**src/rtl/mem_io_ctrl_if.sv**
```systemverilog
// CPU-side memory bus between the processor and mem_io_ctrl.
// The CPU drives the command/address/data; the controller answers with data and a ready pulse.
interface mem_io_ctrl_if #(
   parameter int DW = 16,
   parameter int AW = 9
) ();
   logic [1:0]    mem_cmd;
   logic [AW-1:0] mem_addr;
   logic [DW-1:0] mem_wdata;
   logic [DW-1:0] mem_rdata;
   logic          mem_ready;

   modport master (
      output mem_cmd, mem_addr, mem_wdata,
      input  mem_rdata, mem_ready
   );

   modport slave (
      input  mem_cmd, mem_addr, mem_wdata,
      output mem_rdata, mem_ready
   );
endinterface

```
**src/rtl/mem_io_ctrl.sv**
```systemverilog
// CPU memory controller: decodes each command into a RAM, LED, switch or unmapped access
// and sequences it with an IDLE/ACCESS/RESP machine that waits out the RAM read latency.
module mem_io_ctrl #(
   parameter int            DW       = 16,
   parameter int            AW       = 9,
   parameter int            RAM_AW   = 8,
   parameter int            RD_LAT   = 1,
   parameter int            LED_W    = 10,
   parameter int            SW_W     = 10,
   parameter logic [AW-1:0] LED_ADDR = 9'h100,
   parameter logic [AW-1:0] SW_ADDR  = 9'h140
) (
   input  logic              clk,
   input  logic              reset,
   mem_io_ctrl_if.slave      bus,
   output logic [RAM_AW-1:0] ram_addr,
   output logic [DW-1:0]     ram_wdata,
   output logic              ram_we,
   input  logic [DW-1:0]     ram_rdata,
   input  logic [SW_W-1:0]   sw,
   output logic [LED_W-1:0]  ledr,
   output logic              bus_err
);

   typedef enum logic [1:0] {IDLE, ACCESS, RESP} state_t;

   localparam logic [2:0] LAT_LOAD = 3'(RD_LAT - 1);

   state_t          state, state_next;
   logic [2:0]      lat_cnt, lat_cnt_next;
   logic            lat_write;
   logic [AW-1:0]   lat_addr;
   logic [DW-1:0]   lat_wdata;
   logic [DW-1:0]   hold;
   logic [DW-1:0]   rd_mux;
   logic [SW_W-1:0] sw_meta, sw_sync;
   logic            start, access_done;
   logic            is_ram, is_led, is_sw, unmapped;

   assign start    = (bus.mem_cmd == 2'b01) || (bus.mem_cmd == 2'b10);
   assign is_ram   = ~lat_addr[AW-1];
   assign is_led   = ~is_ram && (lat_addr == LED_ADDR);
   assign is_sw    = ~is_ram && (lat_addr == SW_ADDR);
   assign unmapped = ~is_ram && ~is_led && ~is_sw;

   assign ram_addr  = lat_addr[RAM_AW-1:0];
   assign ram_wdata = lat_wdata;

   always_ff @(posedge clk or negedge reset) begin
      if (!reset) begin
         state   <= IDLE;
         lat_cnt <= '0;
      end else begin
         state   <= state_next;
         lat_cnt <= lat_cnt_next;
      end
   end

   // Only a RAM read waits on the counter; every other access leaves ACCESS after one cycle.
   always_comb begin
      state_next    = state;
      lat_cnt_next  = lat_cnt;
      access_done   = 1'b0;
      bus.mem_ready = 1'b0;
      ram_we        = 1'b0;
      case (state)
         IDLE: begin
            if (start) begin
               state_next   = ACCESS;
               lat_cnt_next = LAT_LOAD;
            end
         end
         ACCESS: begin
            ram_we = lat_write && is_ram;
            if (lat_write || !is_ram || lat_cnt == 3'd0) begin
               access_done = 1'b1;
               state_next  = RESP;
            end else begin
               lat_cnt_next = lat_cnt - 3'd1;
            end
         end
         RESP: begin
            bus.mem_ready = 1'b1;
            state_next    = IDLE;
         end
         default: state_next = IDLE;
      endcase
   end

   always_comb begin
      rd_mux = '0;
      if (is_ram) begin
         rd_mux = ram_rdata;
      end else if (is_sw) begin
         rd_mux[SW_W-1:0] = sw_sync;
      end else if (is_led) begin
         rd_mux[LED_W-1:0] = ledr;
      end
   end

   // Writes leave the holding register untouched, so the last read value stays visible.
   assign bus.mem_rdata = (state == RESP && !lat_write) ? rd_mux : hold;

   always_ff @(posedge clk or negedge reset) begin
      if (!reset) begin
         lat_write <= 1'b0;
         lat_addr  <= '0;
         lat_wdata <= '0;
      end else if (state == IDLE && start) begin
         lat_write <= (bus.mem_cmd == 2'b10);
         lat_addr  <= bus.mem_addr;
         lat_wdata <= bus.mem_wdata;
      end
   end

   always_ff @(posedge clk or negedge reset) begin
      if (!reset) begin
         ledr    <= '0;
         bus_err <= 1'b0;
         hold    <= '0;
         sw_meta <= '0;
         sw_sync <= '0;
      end else begin
         sw_meta <= sw;
         sw_sync <= sw_meta;
         if (access_done && lat_write && is_led) begin
            ledr <= lat_wdata[LED_W-1:0];
         end
         if (access_done && unmapped) begin
            bus_err <= 1'b1;
         end
         if (state == RESP) begin
            hold <= bus.mem_rdata;
         end
      end
   end

endmodule

```
**src/flat_wrapper.sv**
```systemverilog
// flat-port wrapper written by rule: the top's interface ports become plain ports
module mem_io_ctrl_flat 
#(
   parameter int            DW       = 16,
   parameter int            AW       = 9,
   parameter int            RAM_AW   = 8,
   parameter int            RD_LAT   = 1,
   parameter int            LED_W    = 10,
   parameter int            SW_W     = 10,
   parameter logic [AW-1:0] LED_ADDR = 9'h100,
   parameter logic [AW-1:0] SW_ADDR  = 9'h140
)
  (clk, reset, ram_addr, ram_wdata, ram_we, ram_rdata, sw, ledr, bus_err, bus_mem_cmd, bus_mem_addr, bus_mem_wdata, bus_mem_rdata, bus_mem_ready);
  mem_io_ctrl_if #(.DW(DW), .AW(AW)) bus_i ();
  input  logic clk;
  input  logic reset;
  output logic [RAM_AW-1:0] ram_addr;
  output logic [DW-1:0] ram_wdata;
  output logic ram_we;
  input  logic [DW-1:0] ram_rdata;
  input  logic [SW_W-1:0] sw;
  output logic [LED_W-1:0] ledr;
  output logic bus_err;
  input wire logic [$bits(bus_i.mem_cmd)-1:0] bus_mem_cmd;
  input wire logic [$bits(bus_i.mem_addr)-1:0] bus_mem_addr;
  input wire logic [$bits(bus_i.mem_wdata)-1:0] bus_mem_wdata;
  output wire logic [$bits(bus_i.mem_rdata)-1:0] bus_mem_rdata;
  output wire logic [$bits(bus_i.mem_ready)-1:0] bus_mem_ready;
  assign bus_i.mem_cmd = bus_mem_cmd;
  assign bus_i.mem_addr = bus_mem_addr;
  assign bus_i.mem_wdata = bus_mem_wdata;
  assign bus_mem_rdata = bus_i.mem_rdata;
  assign bus_mem_ready = bus_i.mem_ready;
  mem_io_ctrl #(.DW(DW), .AW(AW), .RAM_AW(RAM_AW), .RD_LAT(RD_LAT), .LED_W(LED_W), .SW_W(SW_W), .LED_ADDR(LED_ADDR), .SW_ADDR(SW_ADDR)) u_core (.clk(clk), .reset(reset), .bus(bus_i), .ram_addr(ram_addr), .ram_wdata(ram_wdata), .ram_we(ram_we), .ram_rdata(ram_rdata), .sw(sw), .ledr(ledr), .bus_err(bus_err));
endmodule
```
**config.mk**
```make
export PLATFORM = ihp-sg13g2
export DESIGN_NAME = mem_io_ctrl_flat
export DESIGN_NICKNAME = d
export VERILOG_FILES = /design/src/rtl/mem_io_ctrl_if.sv /design/src/rtl/mem_io_ctrl.sv /design/src/flat_wrapper.sv
export SDC_FILE = /design/constraint.sdc
export NUM_CORES = 1
export LEC_CHECK = 0
export BUFFER_PORTS_ARGS = -buffer_cell sg13g2_buf_2
export CAP_MARGIN = 0
export CORE_ASPECT_RATIO = 0.5
export CORE_MARGIN = 22
export CORE_UTILIZATION = 34
export DETAILED_ROUTE_END_ITERATION = 8
export GPL_TIMING_DRIVEN = 1
export PLACE_DENSITY = 0.54
export SLEW_MARGIN = 10
export SYNTH_ARGS = -nofsm -noshare
export SYNTH_HDL_FRONTEND = slang
export SYNTH_SLANG_ARGS = --single-unit
```
**constraint.sdc**
```tcl
create_clock -name clk -period 1.5 [get_ports clk]
set_clock_uncertainty 0.1 [all_clocks]
set_input_delay 0.375 -clock clk [delete_from_list [all_inputs] [get_ports clk]]
set_output_delay 0.375 -clock clk [all_outputs]
set_load 0.05 [all_outputs]
```
### Word-level counts from Yosys, hierarchy flattened

Cells that the tools add are included.

| cells by class | value |
|---|---|
| add/subtract/negate cells | 1 |
| eq/ne operators | 9 |
| multiplexer cells | 15 |
| bitwise logic cells | 3 |
| reductions and logical operators | 19 |

Operators by type and width:

| kind | number |
|---|---|
| two-way mux 10 bit | 3 |
| == test 9 bit, second input constant | 2 |
| two-way mux 16 bit | 1 |
| logical AND 1 bit | 10 |
| two-way mux 3 bit | 2 |
| two-way mux 6 bit | 1 |
| one-hot mux 3 bit (2 select lines) | 1 |
| == test 2 x 1 -> 1 bit, second input constant | 2 |
| == test 2 bit, second input constant | 2 |
| two-way mux 1 bit | 4 |
| two-way mux 2 bit | 2 |
| != test 2 x 1 -> 1 bit, second input constant | 2 |
| one-hot mux 2 bit (2 select lines) | 1 |
| zero test 3 bit | 1 |
| logical OR 1 bit | 3 |
| NOT 1 bit | 3 |
| AND reduction 3 bit | 1 |
| subtractor 3 x 1 -> 3 bit, second input constant | 1 |
| zero test 2 bit | 1 |
| != test 2 bit, second input constant | 1 |
| AND reduction 2 bit | 1 |
| nonzero test 2 bit | 1 |
| zero test 1 bit | 1 |

| word-level totals | value |
|---|---|
| bits in registers | 78 |
| bits of input ports | 55 |
| output and inout bits | 53 |

### Depth between registers and ports, before layout

Gate-level depths: netlist of run 1.

| depth | value |
|---|---|
| word-level depth | 6 |
| gate-level depth with buffers | 6 |
| depth with buffers taken out | 4 |

### Least setup slack after synthesis of run 1

No wires, ideal clock.

| timing | value |
|---|---|
| path kind | reg-to-output |
| start point | register u_core.state[1] |
| end point | output bus_mem_rdata[10] |
| data arrival time | 1.439 ns |
| required time | 1.025 ns |
| setup slack | -0.414 ns |
| stages on the path, launching flop included | 6 |
| buffers on the path | 2 |
| cells stage by stage | dfrbpq_1 -> nor2b_1 -> nand2b_1 -> buf_1 -> buf_1 -> o21ai_1 |

| on the way | value |
|---|---|
| longest elaborated chain between the ends | 3 |

RTL lines:

| element | RTL line | text |
|---|---|---|
| start, declared | mem_io_ctrl.sv:29 | `state_t state, state_next;` |
| start signal, assigned | mem_io_ctrl.sv:54 | `state <= state_next;` |
| == test 2 bit | mem_io_ctrl.sv:102 | `assign bus.mem_rdata = (state == RESP && !lat_write) ? rd_mux : hold;` |
| logical AND 1 bit | mem_io_ctrl.sv:102 |  |
| two-way mux 16 bit | mem_io_ctrl.sv:102 |  |
| end, declared | flat_wrapper.sv:27 | `output wire logic [$bits(bus_i.mem_rdata)-1:0] bus_mem_rdata;` |

No other way between the ends.

### Worst setup path after layout of run 1

| timing | value |
|---|---|
| start point | register u_core.lat_addr[5] |
| end point | output bus_mem_rdata[6] |

| on the way | value |
|---|---|
| longest elaborated chain between the ends | 6 |
| elaborated cells between the ends (all ways) | 8 |

RTL lines:

| element | RTL line | text |
|---|---|---|
| start, declared | mem_io_ctrl.sv:32 | `logic [AW-1:0] lat_addr;` |
| start signal, assigned | mem_io_ctrl.sv:111 | `lat_addr <= bus.mem_addr;` |
| == test 9 bit | mem_io_ctrl.sv:42 | `assign is_led = ~is_ram && (lat_addr == LED_ADDR);` |
| logical AND 1 bit | mem_io_ctrl.sv:42 |  |
| two-way mux 10 bit | mem_io_ctrl.sv:96 | `end else if (is_led) begin` |
| two-way mux 10 bit * | mem_io_ctrl.sv:94 | `end else if (is_sw) begin` |
| two-way mux 10 bit * | mem_io_ctrl.sv:92 | `if (is_ram) begin` |
| two-way mux 16 bit * | mem_io_ctrl.sv:102 |  |

Every way passes the cells marked *; elsewhere a longest branch is shown, timed or not.

==> flow_summary_export.csv, run 1 <==
group,metric,value,unit
outcome,status,"finished, violations left",
outcome,violations,"max-fanout violations, negative setup slack",
synth,synthTopCellsByArea,"dfrbpq_1, mux2_1, a21oi_1, o21ai_1, buf_1",
synth,yosys.cell_count.top_type,"dfrbpq_1",
timing,min_period,1.84,ns
setup_path,startpoint,"u_core.lat_addr[5]",
timing,final.setup.tns,-3.45,ns
drt,via_count,2371,
drt,wirelength,13.2,mm
timing,drv_fanout,1,
setup_path,cp_max_fo,6,
clock_network,clk_pin_slew,0.03,ns
synth,synth_top_area_share,66.9,%
synth,synth_ff_type,"dfrbpq_1",
floorplan,well_tap_count,0,
drt,wl_per_cell,30.7,um
global_route,grt_pass1_vias,2596,
setup_path,criticalPathCategory,"register to primary output",
global_route,grt_pass1_wl,19.2,mm
hold_path,hp-start,"sw[4]",
global_route,antenna_found_initial,0,
cells_and_area,stdcell_count,429,
clock_network,cts_tree,"built",
timing,grt_setup_unrepaired,"true",
floorplan,start_util,34.4,%
setup_path,r2r-start,"u_core.lat_addr[5]",
cells_and_area,drive_gt1_share,38.9,%
pwr,ir_drop,18300,uV
timing,max_slew.worst_pin.slew,0.292,ns
synth,synthTopCellsByCount,"dfrbpq_1, mux2_1, a21oi_1, buf_1, o21ai_1",
timing,slew_headroom,88.4,%
global_route,overflow,0,
clock_network,root_buffer,"buf_8",
synth,synth_area,5710,um^2
clock_network,clock_sinks,78,
timing,final_max_slew_viol_count,0,
synth,syn-num-nets,300,
run,maxCapViolCount,0,
clock_network,numCtsBuffers,17,
setup_path,worst_ep_required_time,1.02,ns
cells_and_area,antennaDiodeCount,0,
cells_and_area,fin_nets,484,
floorplan,rows,24,
drt,antenna_left,0,
placement,place_congestion,0.514,
floorplan,coreArea,16600,um^2
synth,ys_types,23,
floorplan,die_area,30800,um^2
timing,min_period_over_period,122,%
synth,avgSynthCellArea,23.3,um^2
drt,first_pass_iters,4,
floorplan,die_h,136,um
clock_network,clk_path_buf_depth,2,
placement,dp_cells,383,
cells_and_area,syn_to_final_growth,46.8,%
floorplan,top_level_ports,108,
global_route,track_usage,5.79,%
timing,worst_slack,-0.336,ns
pwr,power_density,1050,nW/um^2
drt,remaining_drc_errors,0,
synth,yosysWarnings,1,
timing,setup_viol,16,
drt,drt_iter0_markers,172,
synth,synth_top_area_cell,"dfrbpq_1",
setup_path,arrival,1.36,ns
hold_path,hold_class,"input port to register",
setup_path,start_kind,"register",
global_route,grt_max_degree,17,
synth,ys_ff_latch,78,
setup_path,r2r_setup_slack,0.01,ns
synth,syn_inst,245,
clock_network,clock_latency,0.30,ns
placement,dp_hpwl,10.2,mm
setup_path,cp-end-kind,"primary output",
timing,hold_viol,0,
timing,clock.fmax,545,MHz
placement,numPortBuffers,107,
clock_network,htree_levels,4,
synth,yosysSeqAreaShare,66.9,%
clock_network,ctsHoldBuffers,0,
pwr,leakagePower,587,nW
drt,via_per_inst,5.53,
floorplan,die_w,227,um
-- cells by family after synthesis --
| kind of cell | share of synthesized area, % |
|---|---|
| simple gates | 6.58 |
| mux | 14.6 |
| flops | 66.9 |
| buf+inv | 3.30 |
| xor+xnor | 0.254 |
| compound gates | 8.35 |
-- cells in the final DEF (no fill, tap or decap), types with 2 or more instances in the layout --
cell type    n
buf_2      101
dfrbpq_1    75
buf_1       54
mux2_1      46
buf_8       21
buf_16      18
o21ai_1     17
nor2_1      14
nand2_1     13
a22oi_1     11
a21oi_1     11
a21oi_2     10
buf_4        9
inv_1        6
nand2b_1     3
dfrbpq_2     3
nor2b_2      2
or2_1        2
nor3_1       2
-- flip-flops by register name (all words and copies together) (netlist names) --
register,cells
u_core.lat_write,1
u_core.lat_addr,9
u_core.ram_wdata,16
u_core.ledr,10
u_core.sw_sync,10
u_core.bus_err,1
u_core.lat_cnt,3
u_core.sw_meta,10
u_core.hold,16
u_core.state,2
-- cell type report --
class	instances	area, um^2
Clock buffer	17	749
Clock inverter	2	10.9
Sequential cell	78	3830
Timing Repair Buffer	186	2000
Inverter	5	29.0
Fill cell	924	8210
Multi-Input combinational cell	141	1770
-- critical path: stages, from the launching register on --
cell and delay (ns):
dfrbpq_2 0.18, or4_1 0.22, nor4_2 0.10, buf_4 0.15
buf_8 0.09, a22oi_1 0.09, a21oi_2 0.12, buf_8 0.12
-- through the flow --
stage | total power, mW | cell area (um^2) | utilization (%) | worst slack, ns | hold slack (ns)
2_1_floorplan | 5.40 | 5830 | - | -0.115 | 0.0836
3_3_place_gp | 6.19 | 7090 | 42.7 | -0.0538 | 0.0848
3_5_place_dp | 6.24 | 7090 | 42.7 | -0.0888 | 0.0858
4_1_cts | 8.84 | 8260 | 49.8 | -0.350 | 0.0562
5_1_grt | 9.15 | 8380 | 50.5 | -0.437 | 0.0230
6_report | 8.81 | 8380 | 50.5 | -0.336 | 0.0623
-- worst paths after layout --
check                                      end  depth (start not counted)
max                           bus_mem_rdata[6]                          7
min                          u_core.sw_meta[4]                          1
max reg2reg                     u_core.ledr[6]                          9
min reg2reg                  u_core.sw_sync[9]                          0
max in group asynchronous  u_core.ram_wdata[9]                          3
min in group asynchronous       u_core.hold[8]                          1
-- layer usage --
layer	share of wire, %	global-route usage [%]	routed length, um
Metal2	58	15.1	7700
Metal3	39	8.59	5080
Metal4	2.9	0.418	385
Metal5	0	0	0
-- power breakdown --
| part | internal, mW | switching, mW | total, mW |
|---|---|---|---|
| clock network | 1.60 | 0.647 | 2.24 |
| logic | 1.17 | 1.65 | 2.83 |
| registers | 3.55 | 0.185 | 3.74 |
-- timing repair --
action | in CTS | in global routing
gates resized for setup | 37 | 11
endpoints found under the hold margin | 0 | 0
pin swaps | 23 | 14
setup buffers | 22 | 12
endpoints found under the setup margin | 17 | 27
Power figures use the tool's default switching activity.
==> run 2: changes to the inputs <==
--- a/config.mk
+++ b/config.mk
@@ -9,10 +9,10 @@
 export CAP_MARGIN = 0
 export CORE_ASPECT_RATIO = 0.5
 export CORE_MARGIN = 22
-export CORE_UTILIZATION = 34
+export CORE_UTILIZATION = 51
 export DETAILED_ROUTE_END_ITERATION = 8
 export GPL_TIMING_DRIVEN = 1
-export PLACE_DENSITY = 0.54
+export PLACE_DENSITY = 0.77
 export SLEW_MARGIN = 10
 export SYNTH_ARGS = -nofsm -noshare
 export SYNTH_HDL_FRONTEND = slang
==> run 2 against run 1 <==
  * The run still ends with max-fanout violations, negative setup slack unresolved
  * Design area is 1.2% higher
  * Sequential share of layout area is 0.56 points lower
  * Worst setup slack worse by 0.034 ns
  * Register-to-register slack worse by 0.38 ns
  * First-iteration DRC count is 17% higher
  * Wire length is 3.5% higher
  * Flip-flop and latch count stayed put
  * Total power is 2.4% higher
  * Highest routed layer is now Metal5
  * Count of clock-buffer cells in the layout is 13 higher
  * Via count is 11% higher
  * Maximum frequency is 1.8% lower
  * Combinational power hardly changed
==> flow_summary_export.csv, run 2 (same netlist as run 1, synthesis figures left out) <==
group,metric,value,unit
pwr,power_density,1060,nW/um^2
global_route,track_usage,7.86,%
timing,drv_fanout,1,
drt,remaining_drc_errors,0,
floorplan,coreArea,10700,um^2
cells_and_area,final_common_cell,"buf_2",
pwr,leakagePower,230,nW
run,maxCapViolCount,0,
cells_and_area,syn_to_final_growth,48.6,%
global_route,overflow,0,
pwr,ir_drop,12500,uV
clock_network,clk_path_buf_depth,2,
pwr,finalPower,9.02,mW
global_route,grt_pass1_vias,2700,
floorplan,top_level_ports,108,
setup_path,path_cells,"or4_1 -> nor4_2 -> buf_4 -> a22oi_1 -> buf_1 -> buf_1 -> buf_1 -> buf_1 -> buf_1 -> buf_1 -> buf_1 -> buf_1 -> buf_1 -> buf_1 -> buf_2 -> a21oi_2",
placement,post-place-ws,-0.0794,ns
timing,hold_viol,0,
setup_path,worst_ep_required_time,1.57,ns
cells_and_area,nFillCells,376,
setup_path,path_common_cell,"buf_1",
placement,numPortBuffers,107,
setup_path,crit_path_top_delay_cell,"or4_1",
setup_path,cp-end-kind,"register",
setup_path,start_kind,"register",
drt,via_per_inst,5.86,
timing,setup_viol,27,
drt,via_count,2632,
timing,clock.fmax,535,MHz
setup_path,cpLargestDelayFamily,"buffers and inverters",
floorplan,rows,19,
cells_and_area,finish.utilization,79.2,%
floorplan,start_util,53.3,%
cells_and_area,fin_nets,491,
floorplan,well_tap_count,0,
setup_path,criticalPathCategory,"register to register",
drt,antenna_left,0,
timing,worst_slack,-0.370,ns
clock_network,clk_pin_slew,0.03,ns
timing,slew_headroom,88.3,%
cells_and_area,final_cell_mix,"buf_2, dfrbpq_1, buf_1, mux2_1, buf_8",
global_route,antenna_found_initial,0,
timing,min_period_over_period,125,%
hold_path,hold_class,"input port to register",
setup_path,cp_num_buf_inv,12,
clock_network,cts_tree,"built",
clock_network,numCtsBuffers,17,
floorplan,die_w,194,um
setup_path,r2r_setup_slack,-0.37,ns
timing,grt_setup_unrepaired,"true",
setup_path,arrival,1.94,ns
global_route,grt_pass1_wl,19.7,mm
outcome,violations,"max-fanout violations, negative setup slack",
cells_and_area,antennaDiodeCount,0,
clock_network,clock_sinks,78,
placement,dp_hpwl,9.47,mm
drt,wl_per_cell,30.3,um
timing,max_slew.worst_pin.slew,0.293,ns
clock_network,htree_levels,4,
floorplan,die_h,119,um
clock_network,root_buffer,"buf_8",
clock_network,ctsHoldBuffers,0,
floorplan,die_area,23000,um^2
setup_path,cp_max_fo,6,
global_route,grt_max_degree,17,
cells_and_area,drive_gt1_share,39.0,%
placement,place_congestion,0.574,
timing,final_max_slew_viol_count,0,
timing,min_period,1.87,ns
drt,wirelength,13.6,mm
clock_network,clock_latency,0.29,ns
outcome,status,"finished, violations left",
drt,drt_iter0_markers,201,
drt,first_pass_iters,4,
setup_path,slowest_delay,0.22,ns
==> run 2: repair_timing <==
action                     4_1_cts  5_1_grt
setup buffers                   38       10
pin swaps                       21        1
resized for setup               41       10
setup endpoints to repair       25       30
==> run 2: report_power, final <==
part	switching, mW	total, mW	internal [mW]
Sequential	0.206	3.76	3.55
Clock	0.703	2.40	1.69
Combinational	1.68	2.86	1.18
==> run 2: metrics by stage <==
| step | hold WS (ns) | area (um^2) | cells | TNS, ns |
|---|---|---|---|---|
| 3_3_place_gp | 0.0844 | 7070 | 382 | -0.833 |
| 6_report | 0.0730 | 8490 | 449 | -4.81 |
| 5_1_grt | 0.0472 | 8490 | 449 | -6.97 |
| 4_1_cts | 0.0592 | 8450 | 453 | -4.20 |
| 2_1_floorplan | 0.0836 | 5830 | 245 | -0.689 |
| 3_5_place_dp | 0.0842 | 7080 | 383 | -1.12 |
==> run 2: path summary, 6_finish.rpt <==
check	from	depth (start not counted)	endpoint
min in group asynchronous	reset	1	u_core.ram_wdata[11]
setup / recovery	u_core.lat_addr[1]	16	u_core.hold[5]
max in group asynchronous	reset	4	u_core.ledr[9]
setup reg to reg	u_core.lat_addr[1]	16	u_core.hold[5]
hold reg to reg	u_core.sw_meta[5]	0	u_core.sw_sync[5]
hold / removal	sw[8]	1	u_core.sw_meta[8]
==> run 2: final cells by class <==
cell class | instances | area (um^2) | share of cell area, %
timing repair buffer | 193 | 1980 | 23.3
clock inverter | 2 | 10.9 | 0.128
inverter | 5 | 32.7 | 0.385
clock buffer | 30 | 844 | 9.94
sequential | 78 | 3830 | 45.1
multi-input combinational | 141 | 1790 | 21.1
==> run 2: metal layers <==
layer,track usage [%],wire (um),vias to the layer above
Metal5,0,12,-
Metal4,0.158,451,4
Metal3,11.5,5460,88
Metal2,21.0,7700,1226
Metal1,-,-,1314
